$ cat config.mk
export PLATFORM = ihp-sg13g2
export DESIGN_NAME = epb_wb_bridge
export DESIGN_NICKNAME = d
export VERILOG_FILES = /design/src/rtl/epb_wb_bridge.sv
export SDC_FILE = /design/constraint.sdc
export NUM_CORES = 1
export LEC_CHECK = 0
export BUFFER_PORTS_ARGS = -buffer_cell sg13g2_buf_4
export CELL_PAD_IN_SITES_DETAIL_PLACEMENT = 2
export CELL_PAD_IN_SITES_GLOBAL_PLACEMENT = 2
export CORE_MARGIN = 22
export CORE_UTILIZATION = 31
export DETAILED_ROUTE_END_ITERATION = 10
export PLACE_DENSITY = 0.88
export SYNTH_ARGS = -nofsm -noshare
export SYNTH_HDL_FRONTEND = slang
export SYNTH_SLANG_ARGS = --single-unit
$ cat constraint.sdc
create_clock -name epb_clk -period 1 [get_ports epb_clk]
set_clock_uncertainty 0.1 [all_clocks]
set_input_delay 0.15 -clock epb_clk [delete_from_list [all_inputs] [get_ports epb_clk]]
set_output_delay 0.15 -clock epb_clk [all_outputs]
set_load 0.01 [all_outputs]
$ cat src/rtl/epb_wb_bridge.sv
// EPB (PowerPC external peripheral bus) to Wishbone classic master bridge, one access in flight.
// Optional build macro EPB_WB_TIMEOUT_EN adds a WAIT timeout with a sticky timeout_o flag.
module epb_wb_bridge #(
  parameter int unsigned ADDR_W         = 25,
  parameter int unsigned TIMEOUT_CYCLES = 1023,
  parameter logic [31:0] ERR_DATA       = 32'hFFFF_FFFF
) (
  input  logic              epb_clk,
  input  logic              epb_rst,
  input  logic              epb_cs_n,
  input  logic              epb_r_w_n,
  input  logic [3:0]        epb_be_n,
  input  logic [ADDR_W-1:0] epb_addr,
  input  logic [31:0]       epb_data_i,
  output logic [31:0]       epb_data_o,
  output logic              epb_data_oe_n,
  output logic              epb_rdy,
  output logic              wbm_cyc_o,
  output logic              wbm_stb_o,
  output logic              wbm_we_o,
  output logic [3:0]        wbm_sel_o,
  output logic [ADDR_W-1:0] wbm_adr_o,
  output logic [31:0]       wbm_dat_o,
  input  logic [31:0]       wbm_dat_i,
  input  logic              wbm_ack_i,
  input  logic              wbm_err_i,
  output logic              timeout_o
);

  typedef enum logic [1:0] {StIdle, StWait, StRdy, StHold} state_e;

  state_e            state_q, state_d;
  logic              cs_n_q, r_w_n_q;
  logic [3:0]        be_n_q;
  logic [ADDR_W-1:0] addr_q;
  logic [31:0]       data_q;

  logic              cyc_q, cyc_d, we_q, we_d, rdy_q, rdy_d, oe_n_q, oe_n_d;
  logic              abort_q, abort_d;
  logic [3:0]        sel_q, sel_d;
  logic [ADDR_W-1:0] adr_q, adr_d;
  logic [31:0]       dat_q, dat_d, rdata_q, rdata_d;
  logic              to_fire, term;

`ifdef EPB_WB_TIMEOUT_EN
  localparam int unsigned CntW = $clog2(TIMEOUT_CYCLES + 1);
  logic [CntW-1:0] cnt_q;
  logic            timeout_q;

  // Ack or err on the same edge as the timeout takes priority over it.
  assign to_fire = (state_q == StWait) && (cnt_q == CntW'(TIMEOUT_CYCLES - 1)) &&
                   !wbm_ack_i && !wbm_err_i;

  always_ff @(posedge epb_clk) begin
    if (epb_rst) begin
      cnt_q     <= '0;
      timeout_q <= 1'b0;
    end else begin
      cnt_q     <= (state_q == StWait) ? cnt_q + 1'b1 : '0;
      timeout_q <= timeout_q | to_fire;
    end
  end
  assign timeout_o = timeout_q;
`else
  logic unused_timeout_cfg;
  assign unused_timeout_cfg = ^TIMEOUT_CYCLES;
  assign to_fire   = 1'b0;
  assign timeout_o = 1'b0;
`endif

  assign term = wbm_ack_i | wbm_err_i | to_fire;

  // Input capture register; the FSM only ever looks at these copies.
  always_ff @(posedge epb_clk) begin
    if (epb_rst) begin
      cs_n_q  <= 1'b1;
      r_w_n_q <= 1'b1;
      be_n_q  <= 4'hF;
      addr_q  <= '0;
      data_q  <= '0;
    end else begin
      cs_n_q  <= epb_cs_n;
      r_w_n_q <= epb_r_w_n;
      be_n_q  <= epb_be_n;
      addr_q  <= epb_addr;
      data_q  <= epb_data_i;
    end
  end

  always_ff @(posedge epb_clk) begin
    if (epb_rst) state_q <= StIdle;
    else         state_q <= state_d;
  end

  always_comb begin
    state_d = state_q;
    unique case (state_q)
      StIdle: if (!cs_n_q) state_d = StWait;
      // An aborted access still finishes on the bus but skips the EPB handshake.
      StWait: if (term) state_d = (abort_q || cs_n_q) ? StIdle : StRdy;
      StRdy:  state_d = StHold;
      StHold: if (cs_n_q) state_d = StIdle;
      default: state_d = StIdle;
    endcase
  end

  always_comb begin
    adr_d   = adr_q;
    we_d    = we_q;
    sel_d   = sel_q;
    dat_d   = dat_q;
    rdata_d = rdata_q;
    if (state_q == StIdle && !cs_n_q) begin
      adr_d = addr_q;
      we_d  = ~r_w_n_q;
      sel_d = ~be_n_q;
      dat_d = data_q;
    end
    if (state_q == StWait && term && !we_q) begin
      if (wbm_err_i)      rdata_d = ERR_DATA;
      else if (wbm_ack_i) rdata_d = wbm_dat_i;
      else                rdata_d = 32'hDEAD_C0DE;
    end
    cyc_d   = (state_d == StWait);
    rdy_d   = (state_d == StRdy);
    abort_d = (state_q == StWait) ? (abort_q | cs_n_q) : 1'b0;
    if (state_d == StRdy)       oe_n_d = we_q;
    else if (state_d == StHold) oe_n_d = oe_n_q;
    else                        oe_n_d = 1'b1;
  end

  always_ff @(posedge epb_clk) begin
    if (epb_rst) begin
      cyc_q   <= 1'b0;
      we_q    <= 1'b0;
      sel_q   <= '0;
      adr_q   <= '0;
      dat_q   <= '0;
      rdata_q <= '0;
      rdy_q   <= 1'b0;
      oe_n_q  <= 1'b1;
      abort_q <= 1'b0;
    end else begin
      cyc_q   <= cyc_d;
      we_q    <= we_d;
      sel_q   <= sel_d;
      adr_q   <= adr_d;
      dat_q   <= dat_d;
      rdata_q <= rdata_d;
      rdy_q   <= rdy_d;
      oe_n_q  <= oe_n_d;
      abort_q <= abort_d;
    end
  end

  assign wbm_cyc_o     = cyc_q;
  assign wbm_stb_o     = cyc_q;
  assign wbm_we_o      = we_q;
  assign wbm_sel_o     = sel_q;
  assign wbm_adr_o     = adr_q;
  assign wbm_dat_o     = dat_q;
  assign epb_data_o    = rdata_q;
  assign epb_rdy       = rdy_q;
  assign epb_data_oe_n = oe_n_q;

endmodule

# Yosys cells after proc, flatten, opt, wreduce, memory -nomap -nowiden
# Index checks and enable logic that the tools add are counted.
[totals]
elab_cells = 44
ff_bits = 163
[classes]
n_reduce_logical = 8
bitwise = 5
n_mux = 9
n_eq_ne = 7
[op_table]
columns = ["op", "n"]
rows = [
  ["32-bit two-way mux", 2],
  ["2-bit == test (second input constant)", 4],
  ["2-bit two-way mux", 4],
  ["2-bit case mux with 4 select lines", 1],
  ["2-bit by 1-bit == test with 1-bit output (second input constant)", 2],
  ["4-bit NOT", 1],
  ["1-bit logical AND", 3],
  ["1-bit zero test", 2],
  ["2-bit zero test", 1],
  ["1-bit two-way mux", 2],
  ["2-bit != test (second input constant)", 1],
  ["1-bit NOT", 2],
  ["1-bit bitwise OR", 2],
  ["2-bit OR reduction", 1],
  ["1-bit logical OR", 1],
]

# Depth between registers and ports, before layout
# Gate-level depths: netlist (run 1).
[logic_depth]
depth_word = 7
ltp_mapped = 7

# Worst setup path before layout (run 1)
# OpenSTA, ideal clock, no wires.
[synth_path]
kind = "register to register"
from = "reg state_q[1]"
to = "reg rdata_q[10] (netlist: epb_data_o[10])"
setup_slack_ns = -0.053
stages_incl_launch_ff = 5
path_buffers = 1
t_arrival_ns = 0.821
setup_time_ns = 0.132
period_less_slack_ns = 1.053
path_cell_list = "dfrbpq_1 nand2b_2 nor4_2 buf_8 a221oi_1"
[synth_via]
elab_chain_len = 3
[synth_lines]
columns = ["element", "line", "text"]
rows = [
  ["start: declaration", "32", "state_e state_q, state_d;"],
  ["start signal: assignment", "91", "if (epb_rst) state_q <= StIdle;"],
  ["start signal: assignment", "92", "else state_q <= state_d;"],
  ["2-bit by 1-bit == test with 1-bit output", "119", "if (state_q == StWait && term && !we_q) begin"],
  ["1-bit logical AND (2 in a row)", "119", ""],
  ["end signal: assignment", "149", "rdata_q <= rdata_d;"],
  ["end: declaration", "42", "logic [31:0] dat_q, dat_d, rdata_q, rdata_d;"],
]
# Every way passes these cells.
# A chain may end at the register's enable or synchronous reset.

# Worst setup path after layout (run 1)
[layout_path]
from = "reg state_q[0]"
to = "reg rdata_q[27] (netlist: epb_data_o[27])"
# Same word-level chain as after synthesis.

==> impl_metrics.py, run 1 <==
metrics = {
    "global_routing": {
        "gr-usage-all-layers_pct": 8.84,
        "grt_pass1_wl_mm": 54.2,
        "grt_remaining_overflow": 0,
        "grt_pass1_vias": 6375,
        "grt_max_degree": 17,
        "grt_antenna_before_repair": 0,
    },
    "clock_network": {
        "root_buffer": "buf_8",
        "clk-insertion-delay-late_ns": 0.37,
        "numCtsBuffers": 49,
        "cts_max_level": 5,
        "tritoncts": "built",
        "clockBufferDepth": 3,
        "clk_pin_slew_ns": 0.03,
        "cts.sinks": 163,
    },
    "critical_path": {
        "r2r-start": "state_q[0]",
        "crit_arrival_ns": 1.33,
        "cpMostUsedCell": "buf_8",
        "cp_slowest_cell": "dfrbpq_2",
        "critPathKind": "reg2reg",
        "rrSetupSlack_ns": -0.20,
        "crit_path_start_kind": "flip-flop",
        "startpoint": "state_q[0]",
        "crit_chain": "buf_8 > buf_8 > nand2b_2 > nor4_2 > buf_2 > buf_8 > buf_16 > a221oi_1",
        "end_kind": "flip-flop",
        "slowest_delay_ns": 0.20,
        "path_max_fanout": 8,
        "cp.required_ns": 1.13,
    },
    "synthesis": {
        "synth.top_cell.area_share_pct": 69.2,
        "synth-seq-area-share_pct": 69.2,
        "ys_types": 26,
        "avgSynthCellArea_sq_um": 20.0,
        "synth_area_leaders": "dfrbpq_1 (69%), nand2_1 (7.2%), a21oi_1 (4.6%), nor2b_1 (4.5%), a221oi_1 (4.2%)",
        "yosysTopAreaCell": "dfrbpq_1",
        "ys_warn_count": 1,
        "ys_ff_latch": 163,
        "synth_top_flop_cell": "dfrbpq_1",
        "synthCells": 578,
        "yosys.cell_count.top_type": "dfrbpq_1",
        "syn_area_sq_um": 11500,
        "ys_top_cells_by_count": "dfrbpq_1 (163), nand2_1 (114), inv_1 (66)",
    },
    "detailed_routing": {
        "routed-wl-metal3_mm": 13.3,
        "wl_per_cell_um": 34.2,
        "antenna_left": 0,
        "wl_metal4_um": 900,
        "wirelength_mm": 39.4,
        "drc": 0,
        "dr.pass1.iters": 4,
        "drt-metal2-wl_mm": 25.2,
        "vias_per_cell": 5.07,
        "drt-initial-drc-count": 338,
        "num_vias": 5841,
    },
    "outcome": {
        "status": "finished, violations left",
        "violations": "fanout limit, setup timing",
    },
    "floorplanning": {
        "coreArea_sq_um": 36400,
        "ios": 198,
        "dieArea_sq_um": 56100,
        "taps": 0,
        "core.rowCount": 50,
        "die_width_um": 237,
        "fp.dieH_um": 237,
        "start_util_pct": 31.7,
    },
    "min_path": {
        "worstHoldPathType": "in2reg",
        "hold_path.startpoint": "wbm_ack_i",
    },
    "placed_design": {
        "dp_hpwl_mm": 22.9,
        "placedInstanceArea_sq_um": 16100,
        "io_buffer_count": 196,
        "gp_congestion": 0.530,
    },
    "final_layout": {
        "finalInstanceArea_sq_um": 20800,
        "fin_nets": 1248,
        "drive_gt1_share_pct": 38.7,
        "antennaDiodeCount": 0,
        "area_delta_synth_final_pct": 80.2,
    },
    "sta": {
        "max-slew-margin-rel_pct": 89.7,
        "worst_pin_slew_ns": 0.259,
        "report.final.slew_viol_count": 0,
        "fin_crit_ns": 1.20,
        "setup-tns-final_ns": -10.02,
        "finalSetupViolations": 93,
        "drv_fanout": 1,
        "max_clock_freq_ghz": 0.836,
        "rsz0062_at_grt": "true",
        "fin_crit_sh_pct": 120,
        "worst_slack_ns": -0.196,
        "finalHoldViolCount": 0,
    },
    "power": {
        "leakagePower_uw": 1.18,
        "power_density_nw_per_um2": 898,
        "ir_drop_uv": 14700,
    },
    "run": {
        "maxCapViolCount": 0,
    },
}
-- worst max-delay path, delay by kind of cell, from the launching register on --
kind            cells  cell delay, ns
buf+inv             5            0.44
simple gates        2            0.24
compound gates      1            0.07
flops               1            0.20
-- power breakdown --
part / switching, uW / total, uW / internal (uW)
logic: 897 / 2170 / 1270
registers: 159 / 9440 / 9280
clock network: 2310 / 7070 / 4760
total: 3360 / 18700 / 15300
-- stage by stage --
| step | worst slack, ns | utilization, % | cells | total power (uW) | hold WS [ns] |
|---|---|---|---|---|---|
| CTS | -0.0783 | 53.9 | 1134 | 18200 | -0.108 |
| finish | -0.196 | 57.2 | 1151 | 18700 | 0.0802 |
| floorplan | -0.0496 | - | 740 | 9990 | 0.140 |
| detailed placement | -0.142 | 44.3 | 972 | 10900 | 0.171 |
| global route | -0.254 | 57.2 | 1151 | 19300 | 0.0768 |
| global placement | -0.0512 | 44.3 | 972 | 10800 | 0.162 |
-- layer usage --
metal   vias up  GRT usage, %  part of all wire (%)
Metal2     2782          26.0                    64
Metal1     2975             -                     -
Metal4        0         0.308                   2.3
Metal3       84          10.9                    34
Metal5        -             0                     0
-- timing repair --
item	in CTS	in global routing
hold buffers	97	1
setup endpoints to repair	86	104
setup buffers	12	19
endpoints found under the hold margin	99	1
pin swaps	20	57
gates resized for setup	48	156
-- kinds of logic (layout without fill, tap and decap cells) --
kind of cell | count (synthesis) | after routing | synth area share [%]
other | 2 | 164 | 0.126
flip-flops | 163 | 163 | 69.2
AND/OR/NAND/NOR | 210 | 210 | 14.9
XOR/XNOR | 1 | 1 | 0.126
buffers and inverters | 108 | 519 | 6.70
AO/OA/AOI/OAI | 94 | 94 | 8.95
-- flip-flops by register name (all words and copies together), names as in the netlist, 2 cells and up --
name,count
epb_data_o,32
wbm_sel_o,4
be_n_q,4
wbm_adr_o,25
addr_q,25
state_q,2
data_q,32
wbm_dat_o,32
-- path summary, 6_finish.rpt --
path                                        to  cells after the start
worst max-delay path            epb_data_o[27]                      8
worst min-delay path                   epb_rdy                      3
worst min register to register    wbm_adr_o[0]                      2
worst max register to register  epb_data_o[27]                      8
-- final cells by class --
cell class | count | area (sq um)
clock buffers | 50 | 1510
clock inverters | 3 | 16.3
fillers | 2018 | 15600
inverters | 66 | 359
multi-input cells | 305 | 3310
flip-flops and latches | 163 | 8010
tie cells | 164 | 1190
repair buffers | 400 | 6400
-- placed cells by master (no fill, tap or decap), types with 4 or more instances in the layout --
cell type and instances:
buf_4 199, tiehi 163, dfrbpq_1 152, dlygate4sd3_1 98, inv_1 69, nand2_2 62, buf_8 60, nor2b_1 57
nand2_1 52, a21oi_2 51, buf_1 41, buf_16 34, a221oi_1 33, buf_2 18, dfrbpq_2 11, nor2_1 8
a21oi_1 8, or2_1 7, and2_1 6, nor3_1 4
No activity file was read; power rests on OpenSTA's default activity.
==> inputs of run 2 (changes only) <==
--- a/config.mk
+++ b/config.mk
@@ -11,6 +11,7 @@
 export CORE_MARGIN = 22
 export CORE_UTILIZATION = 31
 export DETAILED_ROUTE_END_ITERATION = 10
+export GPL_TIMING_DRIVEN = 0
 export PLACE_DENSITY = 0.88
 export SYNTH_ARGS = -nofsm -noshare
 export SYNTH_HDL_FRONTEND = slang
==> impl_metrics.py, run 2 (synthesized netlist as in run 1, its figures left out) <==
metrics = {
    "sta": {
        "report.final.slew_viol_count": 0,
        "worst_slack_ns": -0.200,
        "fin_crit_ns": 1.20,
        "worst_pin_slew_ns": 0.292,
        "finalSetupViolations": 95,
        "max-slew-margin-rel_pct": 88.4,
        "finalHoldViolCount": 0,
        "rsz0062_at_grt": "true",
        "drv_fanout": 1,
        "fin_crit_sh_pct": 120,
        "max_clock_freq_ghz": 0.833,
    },
    "outcome": {
        "status": "finished, violations left",
        "violations": "fanout limit, setup timing",
    },
    "clock_network": {
        "cts_max_level": 5,
        "tritoncts": "built",
        "clk-insertion-delay-late_ns": 0.37,
        "clk_pin_slew_ns": 0.03,
        "numCtsBuffers": 49,
        "clockBufferDepth": 3,
        "root_buffer": "buf_8",
        "cts.sinks": 163,
    },
    "detailed_routing": {
        "drc": 0,
        "vias_per_cell": 5.09,
        "drt-initial-drc-count": 256,
        "antenna_left": 0,
        "num_vias": 5912,
        "wirelength_mm": 40.3,
        "wl_per_cell_um": 34.6,
        "dr.pass1.iters": 4,
    },
    "min_path": {
        "whs_endpoint": "epb_data_o[17]",
        "hold_path.startpoint": "epb_rst",
        "worstHoldPathType": "in2reg",
        "holdPathStages": 3,
    },
    "global_routing": {
        "gr-usage-all-layers_pct": 9.23,
        "grt_max_degree": 17,
        "grt_pass1_vias": 6477,
        "grt_util_metal4_pct": 0.269,
        "metal2_usage_pct": 26.8,
        "grt_pass1_wl_mm": 56.0,
        "grt_util_metal3_pct": 11.6,
        "top_usage_layer": "Metal2",
        "grt_antenna_before_repair": 0,
        "grt_remaining_overflow": 0,
    },
    "run": {
        "maxCapViolCount": 0,
    },
    "power": {
        "p_total_uw": 18800,
        "power_density_nw_per_um2": 885,
        "ir_drop_uv": 15700,
        "leakagePower_uw": 1.16,
    },
    "final_layout": {
        "layout_commonest_cell": "buf_4",
        "drive_gt1_share_pct": 41.8,
        "fillers": 1971,
        "final_cell_mix": "buf_4 (197), tiehi (163), dfrbpq_1 (148)",
        "fin_nets": 1259,
        "finalInstanceArea_sq_um": 21200,
        "area_delta_synth_final_pct": 83.8,
        "antennaDiodeCount": 0,
    },
    "critical_path": {
        "critPathKind": "reg2reg",
        "ff2ff_path_depth": 7,
        "r2r-start": "state_q[0]",
        "crit_arrival_ns": 1.33,
        "cp.required_ns": 1.13,
        "crit_path_start_kind": "flip-flop",
        "path_max_fanout": 8,
        "rr_endpoint": "epb_data_o[3]",
        "end_kind": "flip-flop",
        "rrSetupSlack_ns": -0.20,
    },
    "floorplanning": {
        "taps": 0,
        "dieArea_sq_um": 56100,
        "start_util_pct": 31.7,
        "core.rowCount": 50,
        "fp.dieH_um": 237,
        "coreArea_sq_um": 36400,
        "die_width_um": 237,
        "ios": 198,
    },
    "placed_design": {
        "io_buffer_count": 195,
        "gp_congestion": 0.531,
        "placedInstanceArea_sq_um": 15800,
        "dp_worst_setup_slack_ns": -0.849,
        "dp_hpwl_mm": 23.6,
    },
}
[run 2: changes by cell type in the layout (fill, tap and decap cells not counted), sizes merged]
cell / previous run / this run
buf: 352 / 362
dlygate4sd2: 0 / 1
[run 2: per-layer routing]
layer / share of wire, % / wire (um)
Metal5: 0 / 0
Metal4: 2.3 / 925
Metal3: 35 / 14100
Metal2: 63 / 25200
[run 2: cell type report]
class / instances / area, sq um / share of cell area, %
flip-flops and latches: 163 / 8010 / 37.8
repair buffers: 376 / 6030 / 28.4
multi-input cells: 305 / 3470 / 16.4
clock buffers: 50 / 1510 / 7.13
tie cells: 164 / 1190 / 5.61
plain buffers: 35 / 617 / 2.91
inverters: 66 / 359 / 1.69
clock inverters: 3 / 16.3 / 0.0770
[run 2: critical path, cell delays in order, from the launching register on]
cell	delay (ns)
dfrbpq_2	0.20
buf_1	0.10
nand2b_2	0.08
nor4_2	0.16
buf_2	0.14
buf_8	0.08
buf_4	0.11
a221oi_1	0.10
[run 2: report_power, final]
group	total, uW	switching (uW)	internal [uW]
clock	7050	2280	4760
combinational	2290	938	1350
sequential	9440	161	9280
total	18800	3380	15400
[run 2: how the worst max path moves through the flow]
stage	to	from	slack (ns)
floorplan	epb_data_o[10]	state_q[1]	-0.05
global placement	wbm_adr_o[5]	epb_rst	-0.27
detailed placement	wbm_adr_o[21]	state_q[0]	-0.85
CTS	epb_data_o[5]	state_q[0]	-0.19
global route	epb_data_o[3]	state_q[0]	-0.25
finish	epb_data_o[3]	state_q[0]	-0.20
[run 2: stage by stage]
stage,setup TNS (ns),hold WS [ns],std cells,utilization [%]
2_1_floorplan,-1.49,0.140,740,-
3_3_place_gp,-30.05,0.165,935,42.7
3_5_place_dp,-74.77,0.171,972,43.5
4_1_cts,-9.78,-0.121,1147,56.0
5_1_grt,-16.31,0.0126,1162,58.3
6_report,-11.87,0.0283,1162,58.3
[run 2: timing repair]
item,4_1_cts,5_1_grt
gates resized for setup,207,112
hold endpoints to repair,97,3
endpoints found under the setup margin,134,141
pin swaps,85,82
setup buffers,34,22
hold buffers,96,4
==> inputs of run 3 (changes only) <==
--- a/config.mk
+++ b/config.mk
@@ -13,6 +13,7 @@
 export DETAILED_ROUTE_END_ITERATION = 10
 export GPL_TIMING_DRIVEN = 0
 export PLACE_DENSITY = 0.88
+export SETUP_SLACK_MARGIN = 0.02
 export SYNTH_ARGS = -nofsm -noshare
 export SYNTH_HDL_FRONTEND = slang
 export SYNTH_SLANG_ARGS = --single-unit
==> impl_metrics.py, run 3 (synthesized netlist as in run 1, its figures left out) <==
metrics = {
    "power": {
        "p_seq_share_pct": 49.8,
        "power_density_nw_per_um2": 882,
        "power_frac_comb_pct": 12.7,
        "switching_power_uw": 3520,
        "sw_frac_of_total_pct": 18.5,
        "p_total_uw": 19000,
        "ir_drop_uv": 20200,
        "clkPwrFrac_pct": 37.5,
        "p_int_uw": 15500,
        "leakagePower_uw": 1.15,
    },
    "sta": {
        "report.final.slew_viol_count": 0,
        "drv_fanout": 1,
        "max-slew-margin-rel_pct": 87.7,
        "setup-tns-final_ns": -13.98,
        "max_clock_freq_ghz": 0.794,
        "worst_pin_slew_ns": 0.308,
        "fin_crit_sh_pct": 126,
        "finalHoldViolCount": 0,
        "rsz0062_at_grt": "true",
        "hold-worst-slack_ns": 0.00943,
        "fin_crit_ns": 1.26,
        "finalSetupViolations": 95,
        "worst_slack_ns": -0.259,
    },
    "global_routing": {
        "grt_max_degree": 17,
        "grt_remaining_overflow": 0,
        "grt_pass1_wl_mm": 55.4,
        "grt_util_metal4_pct": 0.411,
        "grt_pass1_vias": 6442,
        "gr-usage-all-layers_pct": 9.15,
        "metal2_usage_pct": 26.4,
        "grt_antenna_before_repair": 0,
        "grt_util_metal3_pct": 11.6,
        "top_usage_layer": "Metal2",
    },
    "final_layout": {
        "final_cell_mix": "buf_4 (193), tiehi (163), dfrbpq_1 (123)",
        "finalInstanceArea_sq_um": 21500,
        "fin_nets": 1265,
        "post-route-util_pct": 59.2,
        "drive_gt1_share_pct": 44.1,
        "layout_commonest_cell": "buf_4",
        "area_delta_synth_final_pct": 86.7,
        "antennaDiodeCount": 0,
    },
    "outcome": {
        "status": "finished, violations left",
        "violations": "fanout limit, setup timing",
    },
    "floorplanning": {
        "ios": 198,
        "coreArea_sq_um": 36400,
        "die_width_um": 237,
        "start_util_pct": 31.7,
        "fp.dieH_um": 237,
        "dieArea_sq_um": 56100,
        "core.rowCount": 50,
        "taps": 0,
    },
    "critical_path": {
        "crit_chain": "nor2b_2 > nand3b_1 > buf_4 > buf_8 > buf_16 > buf_1 > a221oi_1",
        "path_max_fanout": 8,
        "crit_path_start_kind": "flip-flop",
        "cp_slowest_cell": "dfrbpq_2",
        "critPathKind": "reg2reg",
        "crit_arrival_ns": 1.36,
        "cp.required_ns": 1.11,
        "end_kind": "flip-flop",
        "slowest_delay_ns": 0.23,
    },
    "clock_network": {
        "numCtsBuffers": 49,
        "tritoncts": "built",
        "clockBufferDepth": 3,
        "cts.sinks": 163,
        "root_buffer": "buf_8",
        "clk_pin_slew_ns": 0.03,
        "cts_max_level": 5,
        "clk-insertion-delay-late_ns": 0.37,
    },
    "placed_design": {
        "gp_congestion": 0.524,
        "dp_hpwl_mm": 23.8,
        "placedInstanceArea_sq_um": 15800,
        "io_buffer_count": 195,
    },
    "detailed_routing": {
        "drt-initial-drc-count": 351,
        "wirelength_mm": 42.8,
        "antenna_left": 0,
        "dr.pass1.iters": 4,
        "drc": 0,
        "wl_per_cell_um": 36.7,
        "num_vias": 6020,
        "vias_per_cell": 5.15,
    },
    "min_path": {
        "worstHoldPathType": "in2reg",
    },
    "run": {
        "maxCapViolCount": 0,
    },
}
==> run 3: layout make-up <==
cell class | instances | area [sq um]
Clock inverter | 3 | 16.3
Tie cell | 164 | 1190
Inverter | 66 | 359
Clock buffer | 50 | 1510
Timing Repair Buffer | 381 | 6240
Buffer | 36 | 706
Multi-Input combinational cell | 305 | 3470
Sequential cell | 163 | 8060
Fill cell | 1955 | 14800
==> run 3: routing by layer <==
metal / part of all wire, % / routed length (um)
Metal2: 63 / 26900
Metal3: 34 / 14700
Metal4: 2.9 / 1240
Metal5: 0 / 0
==> run 3: timing repair <==
item | CTS | global route
resized for setup | 242 | 113
hold endpoints to repair | 97 | 4
pin swaps | 104 | 73
hold buffers | 96 | 4
endpoints found under the setup margin | 134 | 163
setup buffers | 26 | 25
==> run 3: through the flow <==
stage	std cells	worst slack [ns]
after floorplan	740	-0.0496
after global placement	935	-0.303
after detailed placement	972	-0.847
after CTS	1144	-0.180
after global routing	1168	-0.319
final	1168	-0.259
==> run 3: power by group through the flow <==
stage	combinational, uW	clock (uW)	sequential, uW
final	2410	7130	9470
after floorplan	517	0	9480
after global routing	2560	7530	9490
after detailed placement	1320	0	9460
after global placement	1230	0	9450
after CTS	2100	7060	9410
==> run 3: path summary, 6_finish.rpt <==
kind,start,to,slack [ns],cells past startpoint
max,state_q[0],epb_data_o[3],-0.26,7
min,epb_rst,epb_data_o[26],0.009,3
max reg2reg,state_q[0],epb_data_o[3],-0.26,7
min reg2reg,data_q[0],wbm_dat_o[0],0.18,2
==> run 3: worst max-delay path: cells and delay by family (launching register included) <==
| kind | cells | cell delay [ns] |
|---|---|---|
| AO/OA/AOI/OAI | 1 | 0.18 |
| buffers and inverters | 4 | 0.34 |
| AND/OR/NAND/NOR | 2 | 0.24 |
| flip-flops | 1 | 0.23 |
